**src/rtl/longlat_pkg.sv**
```systemverilog
// Shared types and constants for the long-latency writeback scheduler slice.
// Register indices, datapath width and the starvation FSM encoding live here.
package longlat_pkg;

  localparam int REG_IDX_W = 5;
  localparam int XLEN      = 32;
  localparam int NUM_REGS  = 1 << REG_IDX_W;

  typedef logic [REG_IDX_W-1:0] regIdx_t;
  typedef logic [XLEN-1:0]      xlen_t;

  localparam regIdx_t X0 = '0;

  typedef enum logic {
    IDLE  = 1'b0,
    DRAIN = 1'b1
  } llState_e;

  function automatic logic isX0(input regIdx_t idx);
    return idx == X0;
  endfunction

endpackage

```
**src/rtl/longlat_wb_scheduler_if.sv**
```systemverilog
// Bundle of decode, issue, completion, pipeline-writeback and register-file
// signals around the scheduler. The scheduler binds to the slave modport.
interface longlat_wb_scheduler_if #(
  parameter int MAX_OUTSTANDING = 4
);
  import longlat_pkg::*;

  localparam int CNT_W = $clog2(MAX_OUTSTANDING + 1);

  // Handshakes: a transfer happens in a cycle where valid && ready are both
  // high at the clock edge; ready never depends on valid except for
  // cpl_ready, which is by definition qualified by cpl_valid. A presented
  // completion keeps its payload stable and stays valid until it transfers.
  logic     iss_valid;
  logic     iss_ready;
  regIdx_t  iss_rd;
  logic     iss_fp;

  regIdx_t  dec_rs1;
  regIdx_t  dec_rs2;
  regIdx_t  dec_rd;
  logic     dec_rs1_fp;
  logic     dec_rs2_fp;
  logic     dec_rd_fp;
  logic     dec_use_rs1;
  logic     dec_use_rs2;
  logic     dec_use_rd;
  logic     hazard_stall;

  logic     RegWriteW;
  regIdx_t  RD_W;
  xlen_t    ResultW;
  logic     FPRegWriteW;
  regIdx_t  FP_RD_W;
  xlen_t    FP_ResultW;

  logic     cpl_valid;
  logic     cpl_ready;
  regIdx_t  cpl_rd;
  logic     cpl_fp;
  xlen_t    cpl_data;

  logic     rf_we;
  regIdx_t  rf_wa;
  xlen_t    rf_wd;
  logic     fprf_we;
  regIdx_t  fprf_wa;
  xlen_t    fprf_wd;

  logic             wb_stall;
  logic [CNT_W-1:0] outstanding;
  llState_e         dbgState;

  modport master (
    output iss_valid, iss_rd, iss_fp,
    output dec_rs1, dec_rs2, dec_rd, dec_rs1_fp, dec_rs2_fp, dec_rd_fp,
    output dec_use_rs1, dec_use_rs2, dec_use_rd,
    output RegWriteW, RD_W, ResultW, FPRegWriteW, FP_RD_W, FP_ResultW,
    output cpl_valid, cpl_rd, cpl_fp, cpl_data,
    input  iss_ready, hazard_stall, cpl_ready,
    input  rf_we, rf_wa, rf_wd, fprf_we, fprf_wa, fprf_wd,
    input  wb_stall, outstanding, dbgState
  );

  modport slave (
    input  iss_valid, iss_rd, iss_fp,
    input  dec_rs1, dec_rs2, dec_rd, dec_rs1_fp, dec_rs2_fp, dec_rd_fp,
    input  dec_use_rs1, dec_use_rs2, dec_use_rd,
    input  RegWriteW, RD_W, ResultW, FPRegWriteW, FP_RD_W, FP_ResultW,
    input  cpl_valid, cpl_rd, cpl_fp, cpl_data,
    output iss_ready, hazard_stall, cpl_ready,
    output rf_we, rf_wa, rf_wd, fprf_we, fprf_wa, fprf_wd,
    output wb_stall, outstanding, dbgState
  );

endinterface

```
**src/rtl/busy_scoreboard.sv**
```systemverilog
// Per-register busy bits for one register file: one set port (issue), one
// clear port (completion) and three combinational lookups for decode.
module busy_scoreboard
  import longlat_pkg::*;
#(
  parameter bit MASK_X0 = 1'b0
) (
  input  logic                            clk,
  input  logic                            rst,
  input  logic                            setEn,
  input  regIdx_t                         setIdx,
  input  logic                            clrEn,
  input  regIdx_t                         clrIdx,
  input  logic [2:0][REG_IDX_W-1:0]       lookIdx,
  output logic [2:0]                      lookHit,
  output logic [NUM_REGS-1:0]             busyVec
);

  logic [NUM_REGS-1:0] busy;

  // Issue cannot target a busy register, so set and clear never hit the
  // same bit in one cycle; ordering them here is only for readability.
  always_ff @(posedge clk) begin
    if (rst) begin
      busy <= '0;
    end else begin
      if (clrEn) begin
        busy[clrIdx] <= 1'b0;
      end
      if (setEn && !(MASK_X0 && isX0(setIdx))) begin
        busy[setIdx] <= 1'b1;
      end
    end
  end

  always_comb begin
    lookHit = '0;
    for (int i = 0; i < 3; i++) begin
      lookHit[i] = busy[lookIdx[i]] && !(MASK_X0 && isX0(lookIdx[i]));
    end
  end

  assign busyVec = busy;

endmodule

```
**src/rtl/longlat_wb_scheduler.sv**
```systemverilog
// Merges long-latency results into the integer/FP write ports behind the
// in-order pipeline, tracks outstanding destinations and stalls decode.
module longlat_wb_scheduler
  import longlat_pkg::*;
#(
  parameter int MAX_OUTSTANDING = 4,
  parameter int STARVE_LIMIT    = 8
) (
  input  logic                  clk,
  input  logic                  rst,
  longlat_wb_scheduler_if.slave bus
);

  localparam int CNT_W  = $clog2(MAX_OUTSTANDING + 1);
  localparam int WAIT_W = (STARVE_LIMIT > 1) ? $clog2(STARVE_LIMIT) : 1;
  localparam logic [CNT_W-1:0]  MAX_CNT   = CNT_W'(MAX_OUTSTANDING);
  localparam logic [WAIT_W-1:0] WAIT_LAST = WAIT_W'(STARVE_LIMIT - 1);

  logic [NUM_REGS-1:0]        intBusy;
  logic [NUM_REGS-1:0]        fpBusy;
  logic [2:0]                 intHit;
  logic [2:0]                 fpHit;
  logic [2:0][REG_IDX_W-1:0]  lookIdx;
  logic [2:0]                 lookFp;
  logic [2:0]                 lookUse;

  logic              issReady;
  logic              issFire;
  logic              cplReady;
  logic              cplFire;
  logic              cplBlocked;
  logic              cplIntFire;
  logic              cplFpFire;
  logic              hazard;

  logic [CNT_W-1:0]  outstandingQ;
  logic [WAIT_W-1:0] waitCnt;
  logic              wbStallQ;
  llState_e          state;

  // Lookup slot 0 = rs1, 1 = rs2, 2 = rd in both scoreboards.
  assign lookIdx = {bus.dec_rd, bus.dec_rs2, bus.dec_rs1};
  assign lookFp  = {bus.dec_rd_fp, bus.dec_rs2_fp, bus.dec_rs1_fp};
  assign lookUse = {bus.dec_use_rd, bus.dec_use_rs2, bus.dec_use_rs1};

  always_comb begin
    issReady = (outstandingQ < MAX_CNT) &&
               !(bus.iss_fp ? fpBusy[bus.iss_rd] : intBusy[bus.iss_rd]);
  end

  // The pipeline owns each write port first; a completion only needs the
  // port of its own file to be free.
  always_comb begin
    cplReady = bus.cpl_valid &&
               (bus.cpl_fp ? !bus.FPRegWriteW : !bus.RegWriteW);
  end

  assign issFire    = bus.iss_valid && issReady;
  assign cplFire    = cplReady;
  assign cplBlocked = bus.cpl_valid && !cplReady;
  assign cplIntFire = cplFire && !bus.cpl_fp;
  assign cplFpFire  = cplFire && bus.cpl_fp;

  busy_scoreboard #(.MASK_X0(1'b1)) u_int_sb (
    .clk     (clk),
    .rst     (rst),
    .setEn   (issFire && !bus.iss_fp),
    .setIdx  (bus.iss_rd),
    .clrEn   (cplIntFire),
    .clrIdx  (bus.cpl_rd),
    .lookIdx (lookIdx),
    .lookHit (intHit),
    .busyVec (intBusy)
  );

  busy_scoreboard #(.MASK_X0(1'b0)) u_fp_sb (
    .clk     (clk),
    .rst     (rst),
    .setEn   (issFire && bus.iss_fp),
    .setIdx  (bus.iss_rd),
    .clrEn   (cplFpFire),
    .clrIdx  (bus.cpl_rd),
    .lookIdx (lookIdx),
    .lookHit (fpHit),
    .busyVec (fpBusy)
  );

  // Busy clears on the edge after the completion write, so decode still
  // stalls during the write cycle and reads the file afterwards: no bypass.
  always_comb begin
    hazard = 1'b0;
    for (int i = 0; i < 3; i++) begin
      if (lookUse[i] && (lookFp[i] ? fpHit[i] : intHit[i])) begin
        hazard = 1'b1;
      end
    end
  end

  always_ff @(posedge clk) begin
    if (rst) begin
      outstandingQ <= '0;
    end else begin
      case ({issFire, cplFire})
        2'b10:   outstandingQ <= outstandingQ + 1'b1;
        2'b01:   outstandingQ <= outstandingQ - 1'b1;
        default: outstandingQ <= outstandingQ;
      endcase
    end
  end

  // Starvation: after STARVE_LIMIT blocked cycles ask the pipeline for a W
  // bubble and hold the request until the stuck result gets through.
  always_ff @(posedge clk) begin
    if (rst) begin
      state    <= IDLE;
      waitCnt  <= '0;
      wbStallQ <= 1'b0;
    end else begin
      case (state)
        IDLE: begin
          if (cplBlocked) begin
            if (waitCnt == WAIT_LAST) begin
              state    <= DRAIN;
              wbStallQ <= 1'b1;
              waitCnt  <= '0;
            end else begin
              waitCnt  <= waitCnt + 1'b1;
            end
          end else begin
            waitCnt <= '0;
          end
        end
        DRAIN: begin
          if (cplFire || !bus.cpl_valid) begin
            state    <= IDLE;
            wbStallQ <= 1'b0;
          end
        end
        default: begin
          state    <= IDLE;
          wbStallQ <= 1'b0;
          waitCnt  <= '0;
        end
      endcase
    end
  end

  assign bus.iss_ready    = issReady;
  assign bus.cpl_ready    = cplReady;
  assign bus.hazard_stall = hazard;

  assign bus.rf_we   = bus.RegWriteW || (cplIntFire && !isX0(bus.cpl_rd));
  assign bus.rf_wa   = cplIntFire ? bus.cpl_rd   : bus.RD_W;
  assign bus.rf_wd   = cplIntFire ? bus.cpl_data : bus.ResultW;
  assign bus.fprf_we = bus.FPRegWriteW || cplFpFire;
  assign bus.fprf_wa = cplFpFire ? bus.cpl_rd   : bus.FP_RD_W;
  assign bus.fprf_wd = cplFpFire ? bus.cpl_data : bus.FP_ResultW;

  assign bus.wb_stall    = wbStallQ;
  assign bus.outstanding = outstandingQ;
  assign bus.dbgState    = state;

endmodule

```
**src/flat_wrapper.sv**
```systemverilog
// flat-port wrapper written by rule: the top's interface ports become plain ports
module longlat_wb_scheduler_flat import longlat_pkg::*;
#(
  parameter int MAX_OUTSTANDING = 4,
  parameter int STARVE_LIMIT    = 8
)
  (clk, rst, bus_iss_valid, bus_iss_rd, bus_iss_fp, bus_dec_rs1, bus_dec_rs2, bus_dec_rd, bus_dec_rs1_fp, bus_dec_rs2_fp, bus_dec_rd_fp, bus_dec_use_rs1, bus_dec_use_rs2, bus_dec_use_rd, bus_RegWriteW, bus_RD_W, bus_ResultW, bus_FPRegWriteW, bus_FP_RD_W, bus_FP_ResultW, bus_cpl_valid, bus_cpl_rd, bus_cpl_fp, bus_cpl_data, bus_iss_ready, bus_hazard_stall, bus_cpl_ready, bus_rf_we, bus_rf_wa, bus_rf_wd, bus_fprf_we, bus_fprf_wa, bus_fprf_wd, bus_wb_stall, bus_outstanding, bus_dbgState);
  longlat_wb_scheduler_if #(.MAX_OUTSTANDING(MAX_OUTSTANDING)) bus_i ();
  input  logic clk;
  input  logic rst;
  input wire logic [$bits(bus_i.iss_valid)-1:0] bus_iss_valid;
  input wire logic [$bits(bus_i.iss_rd)-1:0] bus_iss_rd;
  input wire logic [$bits(bus_i.iss_fp)-1:0] bus_iss_fp;
  input wire logic [$bits(bus_i.dec_rs1)-1:0] bus_dec_rs1;
  input wire logic [$bits(bus_i.dec_rs2)-1:0] bus_dec_rs2;
  input wire logic [$bits(bus_i.dec_rd)-1:0] bus_dec_rd;
  input wire logic [$bits(bus_i.dec_rs1_fp)-1:0] bus_dec_rs1_fp;
  input wire logic [$bits(bus_i.dec_rs2_fp)-1:0] bus_dec_rs2_fp;
  input wire logic [$bits(bus_i.dec_rd_fp)-1:0] bus_dec_rd_fp;
  input wire logic [$bits(bus_i.dec_use_rs1)-1:0] bus_dec_use_rs1;
  input wire logic [$bits(bus_i.dec_use_rs2)-1:0] bus_dec_use_rs2;
  input wire logic [$bits(bus_i.dec_use_rd)-1:0] bus_dec_use_rd;
  input wire logic [$bits(bus_i.RegWriteW)-1:0] bus_RegWriteW;
  input wire logic [$bits(bus_i.RD_W)-1:0] bus_RD_W;
  input wire logic [$bits(bus_i.ResultW)-1:0] bus_ResultW;
  input wire logic [$bits(bus_i.FPRegWriteW)-1:0] bus_FPRegWriteW;
  input wire logic [$bits(bus_i.FP_RD_W)-1:0] bus_FP_RD_W;
  input wire logic [$bits(bus_i.FP_ResultW)-1:0] bus_FP_ResultW;
  input wire logic [$bits(bus_i.cpl_valid)-1:0] bus_cpl_valid;
  input wire logic [$bits(bus_i.cpl_rd)-1:0] bus_cpl_rd;
  input wire logic [$bits(bus_i.cpl_fp)-1:0] bus_cpl_fp;
  input wire logic [$bits(bus_i.cpl_data)-1:0] bus_cpl_data;
  output wire logic [$bits(bus_i.iss_ready)-1:0] bus_iss_ready;
  output wire logic [$bits(bus_i.hazard_stall)-1:0] bus_hazard_stall;
  output wire logic [$bits(bus_i.cpl_ready)-1:0] bus_cpl_ready;
  output wire logic [$bits(bus_i.rf_we)-1:0] bus_rf_we;
  output wire logic [$bits(bus_i.rf_wa)-1:0] bus_rf_wa;
  output wire logic [$bits(bus_i.rf_wd)-1:0] bus_rf_wd;
  output wire logic [$bits(bus_i.fprf_we)-1:0] bus_fprf_we;
  output wire logic [$bits(bus_i.fprf_wa)-1:0] bus_fprf_wa;
  output wire logic [$bits(bus_i.fprf_wd)-1:0] bus_fprf_wd;
  output wire logic [$bits(bus_i.wb_stall)-1:0] bus_wb_stall;
  output wire logic [$bits(bus_i.outstanding)-1:0] bus_outstanding;
  output wire logic [$bits(bus_i.dbgState)-1:0] bus_dbgState;
  assign bus_i.iss_valid = bus_iss_valid;
  assign bus_i.iss_rd = bus_iss_rd;
  assign bus_i.iss_fp = bus_iss_fp;
  assign bus_i.dec_rs1 = bus_dec_rs1;
  assign bus_i.dec_rs2 = bus_dec_rs2;
  assign bus_i.dec_rd = bus_dec_rd;
  assign bus_i.dec_rs1_fp = bus_dec_rs1_fp;
  assign bus_i.dec_rs2_fp = bus_dec_rs2_fp;
  assign bus_i.dec_rd_fp = bus_dec_rd_fp;
  assign bus_i.dec_use_rs1 = bus_dec_use_rs1;
  assign bus_i.dec_use_rs2 = bus_dec_use_rs2;
  assign bus_i.dec_use_rd = bus_dec_use_rd;
  assign bus_i.RegWriteW = bus_RegWriteW;
  assign bus_i.RD_W = bus_RD_W;
  assign bus_i.ResultW = bus_ResultW;
  assign bus_i.FPRegWriteW = bus_FPRegWriteW;
  assign bus_i.FP_RD_W = bus_FP_RD_W;
  assign bus_i.FP_ResultW = bus_FP_ResultW;
  assign bus_i.cpl_valid = bus_cpl_valid;
  assign bus_i.cpl_rd = bus_cpl_rd;
  assign bus_i.cpl_fp = bus_cpl_fp;
  assign bus_i.cpl_data = bus_cpl_data;
  assign bus_iss_ready = bus_i.iss_ready;
  assign bus_hazard_stall = bus_i.hazard_stall;
  assign bus_cpl_ready = bus_i.cpl_ready;
  assign bus_rf_we = bus_i.rf_we;
  assign bus_rf_wa = bus_i.rf_wa;
  assign bus_rf_wd = bus_i.rf_wd;
  assign bus_fprf_we = bus_i.fprf_we;
  assign bus_fprf_wa = bus_i.fprf_wa;
  assign bus_fprf_wd = bus_i.fprf_wd;
  assign bus_wb_stall = bus_i.wb_stall;
  assign bus_outstanding = bus_i.outstanding;
  assign bus_dbgState = bus_i.dbgState;
  longlat_wb_scheduler #(.MAX_OUTSTANDING(MAX_OUTSTANDING), .STARVE_LIMIT(STARVE_LIMIT)) u_core (.clk(clk), .rst(rst), .bus(bus_i));
endmodule
```
**config.mk**
```make
export PLATFORM = asap7
export DESIGN_NAME = longlat_wb_scheduler_flat
export DESIGN_NICKNAME = d
export VERILOG_FILES = /design/src/rtl/longlat_pkg.sv /design/src/rtl/longlat_wb_scheduler_if.sv /design/src/rtl/busy_scoreboard.sv /design/src/rtl/longlat_wb_scheduler.sv /design/src/flat_wrapper.sv
export SDC_FILE = /design/constraint.sdc
export NUM_CORES = 1
export LEC_CHECK = 0
export CORE_UTILIZATION = 45
export CORNER = BC
export CTS_BUF_LIST = BUFx8_ASAP7_75t_R
export DETAILED_ROUTE_END_ITERATION = 10
export DONT_BUFFER_PORTS = 1
export SYNTH_ARGS = -nofsm -noshare
export SYNTH_HDL_FRONTEND = slang
export SYNTH_SLANG_ARGS = --single-unit
```
**constraint.sdc**
```tcl
# times in ps, capacitances in fF
create_clock -name clk -period 310 [get_ports clk]
set_input_delay 15.5 -clock clk [delete_from_list [all_inputs] [get_ports clk]]
set_output_delay 15.5 -clock clk [all_outputs]
set_load 2 [all_outputs]
```
**asap7_excerpts/config.mk**
```make
# Excerpt of asap7/config.mk
# The design's config.mk overrides what is set with ?=.
export DONT_USE_CELLS          = *x1p*_ASAP7* *xp*_ASAP7*
export DONT_USE_CELLS          += SDF* ICG*
export IO_PLACER_H             ?= M4
export IO_PLACER_V             ?= M5
export PLACE_DENSITY ?= 0.60
export MIN_ROUTING_LAYER       ?= M2
export MIN_CLK_ROUTING_LAYER   ?= M4
export MAX_ROUTING_LAYER       ?= M7
```
**asap7_excerpts/tech.lef**
```lef
# Excerpt of asap7/lef/asap7_tech_1x_201209.lef
LAYER M1
  TYPE ROUTING ;
  DIRECTION VERTICAL ;
  PITCH 0.036 ;
  WIDTH 0.018 ;
END M1
LAYER M2
  TYPE ROUTING ;
  DIRECTION HORIZONTAL ;
  WIDTH 0.018 ;
  PITCH 0.045 0.036 ;
END M2
LAYER M3
  TYPE ROUTING ;
  DIRECTION VERTICAL ;
  PITCH 0.036 ;
  WIDTH 0.018 ;
END M3
LAYER M4
  TYPE ROUTING ;
  DIRECTION HORIZONTAL ;
  PITCH 0.048 ;
  WIDTH 0.024 ;
END M4
LAYER M5
  TYPE ROUTING ;
  DIRECTION VERTICAL ;
  PITCH 0.048 ;
  WIDTH 0.024 ;
END M5
LAYER M6
  TYPE ROUTING ;
  DIRECTION HORIZONTAL ;
  PITCH 0.064 ;
  WIDTH 0.032 ;
END M6
LAYER M7
  TYPE ROUTING ;
  DIRECTION VERTICAL ;
  PITCH 0.064 ;
  WIDTH 0.032 ;
  TYPE ROUTING ;
  DIRECTION VERTICAL ;
END M7
# Excerpt of asap7/lef/asap7sc7p5t_28_R_1x_220121a.lef
SITE asap7sc7p5t
  CLASS CORE ;
  SIZE 0.054 BY 0.270 ;
END asap7sc7p5t
```
**asap7_excerpts/setRC.tcl**
```tcl
# Excerpt of asap7/setRC.tcl
# kohm/um and fF/um, for estimates until the routed wires are extracted.
set_layer_rc -layer M2 -resistance 4.62311E-02 -capacitance 1.84542E-01
set_layer_rc -layer M3 -resistance 3.63251E-02 -capacitance 1.53955E-01
set_layer_rc -layer M4 -resistance 2.03083E-02 -capacitance 1.89434E-01
set_layer_rc -layer M5 -resistance 1.93005E-02 -capacitance 1.71593E-01
set_layer_rc -layer M6 -resistance 1.18619E-02 -capacitance 1.76146E-01
set_layer_rc -layer M7 -resistance 1.25311E-02 -capacitance 1.47030E-01
set_wire_rc -signal -resistance 3.23151E-02 -capacitance 1.73323E-01
set_wire_rc -clock -resistance 5.13971E-02 -capacitance 1.44549E-01
```
**asap7_excerpts/cells.lib**
```liberty
/* An excerpt, not the whole library; the values are those that the flow read. Cells: for some kinds
   of gate, the type with the most instances after synthesis. Some cells of the worst setup path
   after synthesis are included. Some of that path's arcs have their delay table, with only the
   index points near the path's slews and loads. The other tables are samples, cut to their first
   index points. All files have the units and conditions of the first. Everything else is left out.
   */
/* asap7/lib/NLDM/asap7sc7p5t_AO_RVT_FF_nldm_211120.lib.gz */
library (asap7sc7p5t_AO_RVT_FF_nldm_211120) {
  delay_model : table_lookup;
  capacitive_load_unit (1,ff);
  leakage_power_unit : "1pW";
  time_unit : "1ps";
  voltage_unit : "1V";
  input_threshold_pct_fall : 50;
  input_threshold_pct_rise : 50;
  nom_temperature : 0;
  nom_voltage : 0.77;
  output_threshold_pct_fall : 50;
  output_threshold_pct_rise : 50;
  slew_lower_threshold_pct_fall : 10;
  slew_lower_threshold_pct_rise : 10;
  slew_upper_threshold_pct_fall : 90;
  slew_upper_threshold_pct_rise : 90;
  operating_conditions (PVT_0P77V_0C) {
    process : 1;
    temperature : 0;
    voltage : 0.77;
  }
  lu_table_template (delay_template_7x7_x1) {
    variable_1 : input_net_transition;
    variable_2 : total_output_net_capacitance;
  }
  power_lut_template (power_template_7x7_x1) {
    variable_1 : input_transition_time;
    variable_2 : total_output_net_capacitance;
  }
  cell (AO21x1_ASAP7_75t_R) {
    area : 0.08748;
    leakage_power () {
      value : 82.0151;
    }
    pin (Y) {
      direction : output;
      function : "(A1 * A2) + (B)";
      internal_power () {
        related_pin : "B";
        when : "(!A1 * !A2)";
        rise_power (power_template_7x7_x1) {
          index_1 ("5, 10");
          index_2 ("0.72, 1.44");
          values ( \
            "0.124563, 0.130423", \
            "0.118582, 0.123404" \
          );
        }
      }
    }
    pin (A1) {
      direction : input;
      capacitance : 0.620008;
    }
    pin (A2) {
      direction : input;
      capacitance : 0.634173;
    }
    pin (B) {
      direction : input;
      capacitance : 0.634463;
    }
  }
  cell (AOI21x1_ASAP7_75t_R) {
    area : 0.11664;
    pin (Y) {
      direction : output;
      function : "(!A1 * !B) + (!A2 * !B)";
      timing () {
        related_pin : "A2";
        timing_sense : negative_unate;
        timing_type : combinational;
        cell_rise (delay_template_7x7_x1) {
          index_1 ("10, 20");
          index_2 ("0.36, 0.72");
          values ( \
            "7.76555, 8.77546", \
            "9.39493, 10.5845" \
          );
        }
      }
    }
    pin (A1) {
      direction : input;
      capacitance : 1.23979;
    }
    pin (A2) {
      direction : input;
      capacitance : 1.08977;
    }
    pin (B) {
      direction : input;
      capacitance : 1.24162;
    }
  }
}
/* asap7/lib/NLDM/asap7sc7p5t_INVBUF_RVT_FF_nldm_220122.lib.gz */
library (asap7sc7p5t_INVBUF_RVT_FF_nldm_211120) {
  lu_table_template (delay_template_7x7_x1) {
    variable_1 : input_net_transition;
    variable_2 : total_output_net_capacitance;
  }
  cell (BUFx12f_ASAP7_75t_R) {
    area : 0.26244;
    pin (Y) {
      direction : output;
      function : "A";
      timing () {
        related_pin : "A";
        timing_sense : positive_unate;
        timing_type : combinational;
        cell_fall (delay_template_7x7_x1) {
          index_1 ("20, 40");
          index_2 ("5.76, 11.52");
          values ( \
            "16.8647, 18.6264", \
            "21.2243, 23.0763" \
          );
        }
      }
    }
    pin (A) {
      direction : input;
      capacitance : 2.60175;
    }
  }
}
/* asap7/lib/NLDM/asap7sc7p5t_OA_RVT_FF_nldm_211120.lib.gz */
library (asap7sc7p5t_OA_RVT_FF_nldm_211120) {
  lu_table_template (delay_template_7x7_x1) {
    variable_1 : input_net_transition;
    variable_2 : total_output_net_capacitance;
  }
  power_lut_template (power_template_7x7_x1) {
    variable_1 : input_transition_time;
    variable_2 : total_output_net_capacitance;
  }
  cell (OA211x2_ASAP7_75t_R) {
    area : 0.11664;
    leakage_power () {
      value : 109.87;
    }
    pin (Y) {
      direction : output;
      function : "(A1 * B * C) + (A2 * B * C)";
      timing () {
        related_pin : "A2";
        timing_sense : positive_unate;
        timing_type : combinational;
        cell_fall (delay_template_7x7_x1) {
          index_1 ("5, 10");
          index_2 ("1.44, 2.88");
          values ( \
            "22.2619, 25.0591", \
            "23.5575, 26.3436" \
          );
        }
      }
      internal_power () {
        related_pin : "C";
        when : "(!A1 * A2 * B)";
        rise_power (power_template_7x7_x1) {
          index_1 ("5, 10");
          index_2 ("1.44, 2.88, 5.76");
          values ( \
            "0.241871, 0.248194, 0.257926", \
            "0.239628, 0.245737, 0.255553" \
          );
        }
      }
    }
    pin (A1) {
      direction : input;
      capacitance : 0.541166;
    }
    pin (A2) {
      direction : input;
      capacitance : 0.570419;
    }
    pin (B) {
      direction : input;
      capacitance : 0.437017;
    }
    pin (C) {
      direction : input;
      capacitance : 0.447261;
    }
  }
}
/* asap7/lib/NLDM/asap7sc7p5t_SIMPLE_RVT_FF_nldm_211120.lib.gz */
library (asap7sc7p5t_SIMPLE_RVT_FF_nldm_250407) {
  lu_table_template (delay_template_7x7) {
    variable_1 : input_net_transition;
    variable_2 : total_output_net_capacitance;
  }
  cell (AND2x6_ASAP7_75t_R) {
    area : 0.17496;
    pin (Y) {
      direction : output;
      function : "(A * B)";
      timing () {
        related_pin : "B";
        timing_sense : positive_unate;
        timing_type : combinational;
        cell_fall (delay_template_7x7) {
          index_1 ("5, 10, 20");
          index_2 ("11.52, 23.04, 46.08");
          values ( \
            "20.1483, 25.2447, 34.58", \
            "21.8112, 26.9212, 36.2692", \
            "25.1313, 30.2644, 39.5962" \
          );
        }
      }
    }
    pin (A) {
      direction : input;
      capacitance : 1.12803;
    }
    pin (B) {
      direction : input;
      capacitance : 1.08689;
    }
  }
  cell (NAND2x1_ASAP7_75t_R) {
    area : 0.08748;
    cell_leakage_power : 73.0228;
    leakage_power () {
      value : 73.0228;
    }
    pin (Y) {
      direction : output;
      function : "(!A) + (!B)";
      timing () {
        related_pin : "A";
        timing_sense : negative_unate;
        timing_type : combinational;
        cell_fall (delay_template_7x7) {
          index_1 ("10, 20, 40");
          index_2 ("0.72, 1.44");
          values ( \
            "6.52672, 8.19198", \
            "7.63134, 9.55224", \
            "8.94421, 11.3913" \
          );
        }
      }
    }
    pin (A) {
      direction : input;
      capacitance : 1.07898;
    }
    pin (B) {
      direction : input;
      capacitance : 1.08055;
    }
  }
  cell (OR3x1_ASAP7_75t_R) {
    area : 0.08748;
    cell_leakage_power : 72.8067;
    leakage_power () {
      value : 72.8067;
    }
    pin (Y) {
      direction : output;
      function : "(A) + (B) + (C)";
    }
    pin (A) {
      direction : input;
      capacitance : 0.653695;
    }
    pin (B) {
      direction : input;
      capacitance : 0.613187;
    }
    pin (C) {
      direction : input;
      capacitance : 0.646268;
    }
  }
  cell (OR5x2_ASAP7_75t_R) {
    area : 0.13122;
    pin (Y) {
      direction : output;
      function : "(A) + (B) + (C) + (D) + (E)";
      timing () {
        related_pin : "B";
        timing_sense : positive_unate;
        timing_type : combinational;
        cell_fall (delay_template_7x7) {
          index_1 ("5, 10, 20");
          index_2 ("1.44, 2.88, 5.76");
          values ( \
            "34.8463, 38.4252, 44.1498", \
            "35.8389, 39.4193, 45.1422", \
            "37.9068, 41.4864, 47.2114" \
          );
        }
      }
    }
    pin (A) {
      direction : input;
      capacitance : 0.567263;
    }
    pin (B) {
      direction : input;
      capacitance : 0.522543;
    }
    pin (C) {
      direction : input;
      capacitance : 0.520554;
    }
    pin (D) {
      direction : input;
      capacitance : 0.52043;
    }
    pin (E) {
      direction : input;
      capacitance : 0.562403;
    }
  }
}
/* asap7/lib/NLDM/asap7sc7p5t_SEQ_RVT_FF_nldm_220123.lib */
library (asap7sc7p5t_SEQ_RVT_FF_nldm_220123) {
  lu_table_template (delay_template_7x7) {
    variable_1 : input_net_transition;
    variable_2 : total_output_net_capacitance;
  }
  cell (DFFHQNx1_ASAP7_75t_R) {
    area : 0.2916;
    pin (QN) {
      direction : output;
      function : "IQN";
      timing () {
        related_pin : "CLK";
        timing_sense : non_unate;
        timing_type : rising_edge;
        cell_rise (delay_template_7x7) {
          index_1 ("5, 10");
          index_2 ("1.44, 2.88, 5.76, 11.52");
          values ( \
            "37.0862, 42.5329, 51.6495, 67.6078", \
            "38.6193, 44.0722, 53.2093, 69.1807" \
          );
        }
      }
    }
    pin (CLK) {
      direction : input;
      capacitance : 0.52201;
    }
    pin (D) {
      direction : input;
      capacitance : 0.62135;
    }
    ff (IQN,IQNN) {
      clocked_on : "CLK";
      next_state : "!D";
    }
  }
}
```
**Word level (Yosys, flattened, before mapping)**

Index checks and enable logic that the tools add are counted.

- Input port bits: 145
- Output and inout bits: 84
- Logic and storage cells: 118
- Flip-flop bits (word level): 72

- Equal/unequal tests: 6
- Multiplexer cells: 49
- Order comparisons: 8
- Bitwise gates (word level): 6
- Add/subtract/negate cells: 3
- Reduce and logical (&&, ||, !) cells: 40

Operators by type and width:

| kind | count |
|---|---|
| two-way mux 32 bit | 8 |
| bitwise AND 32 bit | 2 |
| bitwise OR 32 bit | 2 |
| binary-select mux 1 bit (select 5 bit) | 8 |
| NOT 32 bit | 1 |
| less-than comparator 5 x 6 -> 1 bit, second input constant | 5 |
| logical NOT 5 bit | 5 |
| two-way mux 1 bit | 24 |
| logical AND 1 bit | 18 |
| logical NOT 1 bit | 12 |
| demux 1 bit (select 5 bit) | 2 |
| >= comparator 5 x 1 -> 1 bit, second input constant | 2 |
| two-way mux 5 bit | 2 |
| adder 3 x 1 -> 3 bit, second input constant | 2 |
| two-way mux 3 bit | 2 |
| one-hot mux 3 bit (2 select lines) | 1 |
| inequality test 2 x 1 -> 1 bit, second input constant | 2 |
| one-hot mux 1 bit (2 select lines) | 2 |
| == test 3 bit, second input constant | 1 |
| logical OR 1 bit | 3 |
| less-than comparator 3 bit, second input constant | 1 |
| AND reduction 3 bit | 1 |
| subtractor 3 x 1 -> 3 bit, second input constant | 1 |
| == test 2 x 1 -> 1 bit, second input constant | 1 |
| 4 further kinds | 4 |

**Logic depth before layout (Yosys ltp)**

- Word-level depth: 10
- Gate-level depth with buffers: 11
- Mapped depth without buffers: 8

**Hierarchy**

From an unflattened synthesis, not the netlist that was laid out.

- Cells, all modules: 1,124
- Area total of the unflattened synthesis: 114.074 um2

By module, submodules not included:

| module | seq. area each (um2) | area an instance (um2) | times used | cells each |
|---|---|---|---|---|
| busy_scoreboard (u_core.u_int_sb) | 9.331 | 40.970 | 1 | 387 |
| busy_scoreboard (u_core.u_fp_sb) | 9.331 | 37.952 | 1 | 355 |
| longlat_wb_scheduler | 2.333 | 35.152 | 1 | 382 |

**Worst setup path before layout**

No wires, ideal clock.

- Kind: register to register
- Start point: register u_core.u_fp_sb.busy[6], in the netlist u_core.u_fp_sb.busyVec[6]
- End point: register u_core.u_int_sb.busy[13], in the netlist u_core.u_int_sb.busyVec[13]
- Arrival time: 237.5 ps
- Cell stages (with the launch flop): 10
- Clock period less this slack: 251.9 ps
- Setup slack: 58.1 ps
- Path through: DFFHQNx1 > NAND2x1 > OA211x2 > OA211x2 > OR3x1 > OR5x2 > AND2x6 > BUFx12f > OR3x1 > AOI21x1

- Longest elaborated chain between the ends: 9

Ends and longest elaborated chain:

| element | line | RTL |
|---|---|---|
| from (decl) | busy_scoreboard.sv:19 | `logic [NUM_REGS-1:0] busy;` |
| from (signal assigned) | busy_scoreboard.sv:25 | `busy <= '0;` |
| from (signal, indexed assignment) | busy_scoreboard.sv:28 | `busy[clrIdx] <= 1'b0;` |
| from (signal, indexed assignment) | busy_scoreboard.sv:31 | `busy[setIdx] <= 1'b1;` |
| binary-select mux 1 bit (select 5 bit) | longlat_wb_scheduler.sv:48 | `!(bus.iss_fp ? fpBusy[bus.iss_rd] : intBusy[bus.iss_rd]);` |
| two-way mux 1 bit (not written as such) | longlat_wb_scheduler.sv:48 |  |
| two-way mux 1 bit | longlat_wb_scheduler.sv:48 |  |
| logical NOT 1 bit | longlat_wb_scheduler.sv:48 |  |
| logical AND 1 bit | longlat_wb_scheduler.sv:47 | `issReady = (outstandingQ < MAX_CNT) &&` |
| logical AND 1 bit | longlat_wb_scheduler.sv:58 | `assign issFire = bus.iss_valid && issReady;` |
| logical AND 1 bit | longlat_wb_scheduler.sv:67 | `.setEn (issFire && !bus.iss_fp),` |
| logical AND 1 bit | busy_scoreboard.sv:30 | `if (setEn && !(MASK_X0 && isX0(setIdx))) begin` |
| two-way mux 32 bit | busy_scoreboard.sv:30 |  |
| to (signal assigned) | busy_scoreboard.sv:25 |  |
| to (signal, indexed assignment) | busy_scoreboard.sv:28 |  |
| to (signal, indexed assignment) | busy_scoreboard.sv:31 |  |
| to (decl) | busy_scoreboard.sv:19 |  |

Every way passes these cells. The select of a mux whose other input is x is not followed.
A chain may end at the register's enable or synchronous reset.

**Final worst setup path**

- Start point: register u_core.u_fp_sb.busy[7], in the netlist u_core.u_fp_sb.busyVec[7]
- End point: register u_core.u_int_sb.busy[4], in the netlist u_core.u_int_sb.busyVec[4]

Same word-level chain as after synthesis.

**The excerpt's cells in the synthesized netlist**

Cells by type:

| cell | count | area of all instances (um2) |
|---|---|---|
| AO21x1 | 167 | 14.609 |
| NAND2x1 | 122 | 10.673 |
| OA211x2 | 119 | 13.880 |
| OR3x1 | 105 | 9.185 |
| DFFHQNx1 | 72 | 20.995 |
| AOI21x1 | 66 | 7.698 |
| BUFx12f | 10 | 2.624 |
| AND2x6 | 1 | 0.175 |
| OR5x2 | 1 | 0.131 |
| other types (23) | 361 | 29.247 |
| all cells | 1,024 | 109.219 |

**Slew, load and delay along the worst setup path after synthesis**

No wires, ideal clock.

- Kind: register to register
- Launch clock arrival: 0.0 ps

Arc by arc:

| cell | pins | transitions | input slew (ps) | output load (fF) | cell delay (ps) |
|---|---|---|---|---|---|
| DFFHQNx1 | CLK to QN | rise to rise | 0.0 | 4.94 | 47.5 |
| NAND2x1 | A to Y | rise to fall | 37.4 | 0.43 | 7.8 |
| OA211x2 | B to Y | fall to fall | 8.6 | 0.57 | 25.0 |
| OA211x2 | A2 to Y | fall to fall | 9.1 | 0.61 | 21.7 |
| OR3x1 | B to Y | fall to fall | 9.2 | 1.14 | 21.6 |
| OR5x2 | B to Y | fall to fall | 10.7 | 2.80 | 39.4 |
| AND2x6 | B to Y | fall to fall | 17.8 | 18.60 | 27.5 |
| BUFx12f | A to Y | fall to fall | 20.0 | 6.26 | 17.0 |
| OR3x1 | C to Y | fall to fall | 7.1 | 1.09 | 21.4 |
| AOI21x1 | A2 to Y | fall to rise | 10.4 | 0.62 | 8.6 |

- Arrival time: 237.5 ps
- Data required time: 295.6 ps
- Setup slack: 58.1 ps

==> out/summary.txt <==
Crit Path Class - reg2reg
Antenna Nets Post-Route - 0
Yosys reg bits - 72
Hold endpoint - u_core.bus.dbgState
GRT overflow - 0
Max-cap violations - 0
Placed cell count - 1071
CTS max path bufs - 2
Vias - 9663
Area occupied by multi-input gates - 77.1 um2
Clock share of power - 32.4%
Setup TNS Final - 0 ps
Cts bufs inserted - 9
DR pass1 iterations - 4
Tightest Pin Transition - 169 ps
Share of layout cells above drive strength 1 - 29.4%
Initial DRC Count - 286
Relative slew slack - 47.3%
Comb pwr share - 27.3%
Internal power - 0.629 mW
Finished Layout Cells - 1095
Critical path capture point type - register
Peak Freq - 3.36 GHz
DP Worst Slack - 42.9 ps
Most common cell after layout, fill and taps aside - AO21x1
Clk_skew - 3.01 ps
P&R area growth vs syn - -0.641%
R2R Path Start - u_core.u_fp_sb.busyVec[7]
Unrepaired setup endpoints after global routing - no
Die Y-Extent - 17.6 um
Sw power - 0.283 mW
Largest net degree at the start of global routing - 66
R2R cell count - 8
Post-synth top area cell - DFFHQNx1
Global-route wire length before repair - 4690 um
FF+latch area - 21.0 um2
Fin util - 45.3%
Hold path depth - 3
Die width - 17.6 um
Placer Congestion - 0.610
Diodes inserted - 0
Post-Syn Nets - 1169
Final number of setup-violating endpoints - 0
Min-delay worst type - in2reg
Synth Area per Inst - 0.107 um2
H-tree depth - 3
Avg Vias per Cell - 8.82
Clock transition at path regs - 13 ps
DR DRC count - 0
IO Pins - 229
Worst Path Arrival - 324 ps
Core area - 239 um2
Worst-Skew Late Latency - 41 ps
Port bufs - 0
Post-synth ARST share - 0%
Die area - 309 um2
CP required - 337 ps
Fin Hold WS - 0.920 ps
Fin crit share - 95.9%
Sequential Power Share - 40.4%
Clk sinks - 72
Cells after Synth - 1024
Top_reg_cell synth - DFFHQNx1
Total GRT Usage - 12.1%
Worst-path maximum fanout - 64
CP startpoint kind - register
Root Buffer - BUFx8
Min Tclk post-route - 297 ps
Commonest non-fill, non-tap cells in the layout - AO21x1 (167), NAND2x1 (122), OA211x2 (119)
Unique masters post-synth - 32
Synth top area share - 19.2%
Vias in the first global route - 8419
Leak pwr - 74.6 nW
Setup slack, reg-to-reg - 13 ps
Max Slew Vio Count - 0
Status - finished clean
Final wirelength - 3240 um
Maximum vdd drop - 2.71 mV
Final hold viol count - 0
Fin nets - 1122
Routed len/inst - 2.96 um
CTS tree - done
Sw frac - 31.0%
Fillers - 1321
Final WS setup - 12.7 ps
RR Endpoint - u_core.u_int_sb.busyVec[4]
Hold Path Origin - bus_RegWriteW
Initial Util - 45.6%
Sequential area share after synthesis - 19.2%
Final HPWL DP - 2470 um
Mapped cell area - 109 um2
PwrDens - 8400 nW/um2
Row count - 57
Synth area leaders - DFFHQNx1 (19%), AO21x1 (13%), OA211x2 (13%)
Yosys warns - 1
-- state kept, by name, indices dropped and copies added (netlist names) --
register                 cells
u_core.bus.wb_stall          1
u_core.u_fp_sb.busyVec      32
u_core.bus.dbgState          1
u_core.waitCnt               3
u_core.bus.outstanding       3
u_core.u_int_sb.busyVec     32
-- cell usage after synthesis, types with 2 or more instances --
cell type	n
BUFx2	57
BUFx3	5
AO21x1	167
BUFx6f	2
AOI221x1	2
BUFx12f	10
OR4x2	2
AND2x2	89
AND3x1	33
DFFHQNx1	72
OR3x4	2
NAND2x1	122
OA211x2	119
AO22x1	2
AND4x1	7
OAI21x1	5
NOR2x1	20
XNOR2x2	3
OA21x2	31
AOI21x1	66
OR3x1	105
OR4x1	11
INVx1	77
AO32x1	3
OR2x2	5
-- critical path, cell delays in order, from the launching register on --
cell	delay, ps
DFFHQNx1	53
NAND2x1	8
OA211x2	28
OA211x2	23
OR3x1	23
OR5x2	41
AND2x6	27
OR3x1	37
AOI21x1	9
-- power by group through the flow --
stage / combinational [mW] / sequential (mW) / clock (mW)
floorplan: 0.285 / 0.378 / 0
global placement: 0.234 / 0.379 / 0
detailed placement: 0.234 / 0.379 / 0
CTS: 0.245 / 0.368 / 0.295
global route: 0.256 / 0.368 / 0.305
finish: 0.249 / 0.368 / 0.295
-- what timing repair did --
item | CTS | global route
setup buffers | 0 | 0
hold buffers | 7 | 2
hold endpoints to repair | 67 | 3
-- metrics by stage --
stage / total power [mW] / area [um2]
finish: 0.912 / 109
global route: 0.930 / 109
CTS: 0.908 / 108
detailed placement: 0.613 / 106
global placement: 0.613 / 106
floorplan: 0.662 / 109
-- worst max path at each step --
stage | end | from | depth (start not counted) | slack (ps)
5_1_grt | bus_hazard_stall | u_core.u_fp_sb.busyVec[25] | 9 | 22
4_1_cts | bus_hazard_stall | u_core.u_fp_sb.busyVec[25] | 9 | 30
6_report | u_core.u_int_sb.busyVec[4] | u_core.u_fp_sb.busyVec[7] | 8 | 13
3_3_place_gp | u_core.bus.outstanding[0] | u_core.u_fp_sb.busyVec[7] | 8 | 43
3_5_place_dp | u_core.bus.outstanding[0] | u_core.u_fp_sb.busyVec[7] | 8 | 43
2_1_floorplan | u_core.u_int_sb.busyVec[13] | u_core.u_fp_sb.busyVec[6] | 9 | 58
-- kinds of logic (layout without fill, tap and decap cells) --
kind of cell	Yosys count	after routing	share of synthesized area (%)
buffers and inverters	154	111	10.2
xor gates and xnor gates	4	4	0.587
AOI/OAI and AO/OA	395	395	37.5
and+or+nand+nor	399	399	32.5
DFF	72	72	19.2
-- routing by layer --
| layer | wire, um | track usage [%] |
|---|---|---|
| M2 | 1190 | 28.4 |
| M3 | 1430 | 22.7 |
| M4 | 479 | 5.44 |
| M5 | 137 | 2.83 |
| M6 | 2 | 0 |
| M7 | 0 | 0 |
-- area by class of cell --
type | instances | area share [%]
repair buffers | 17 | 1.34
flip-flops and latches | 72 | 19.3
multi-input cells | 798 | 71.0
clock inverters | 5 | 0.363
inverters | 79 | 3.25
clock buffers | 10 | 1.61
well taps | 114 | 3.06
(Power assumes the default switching activity.)
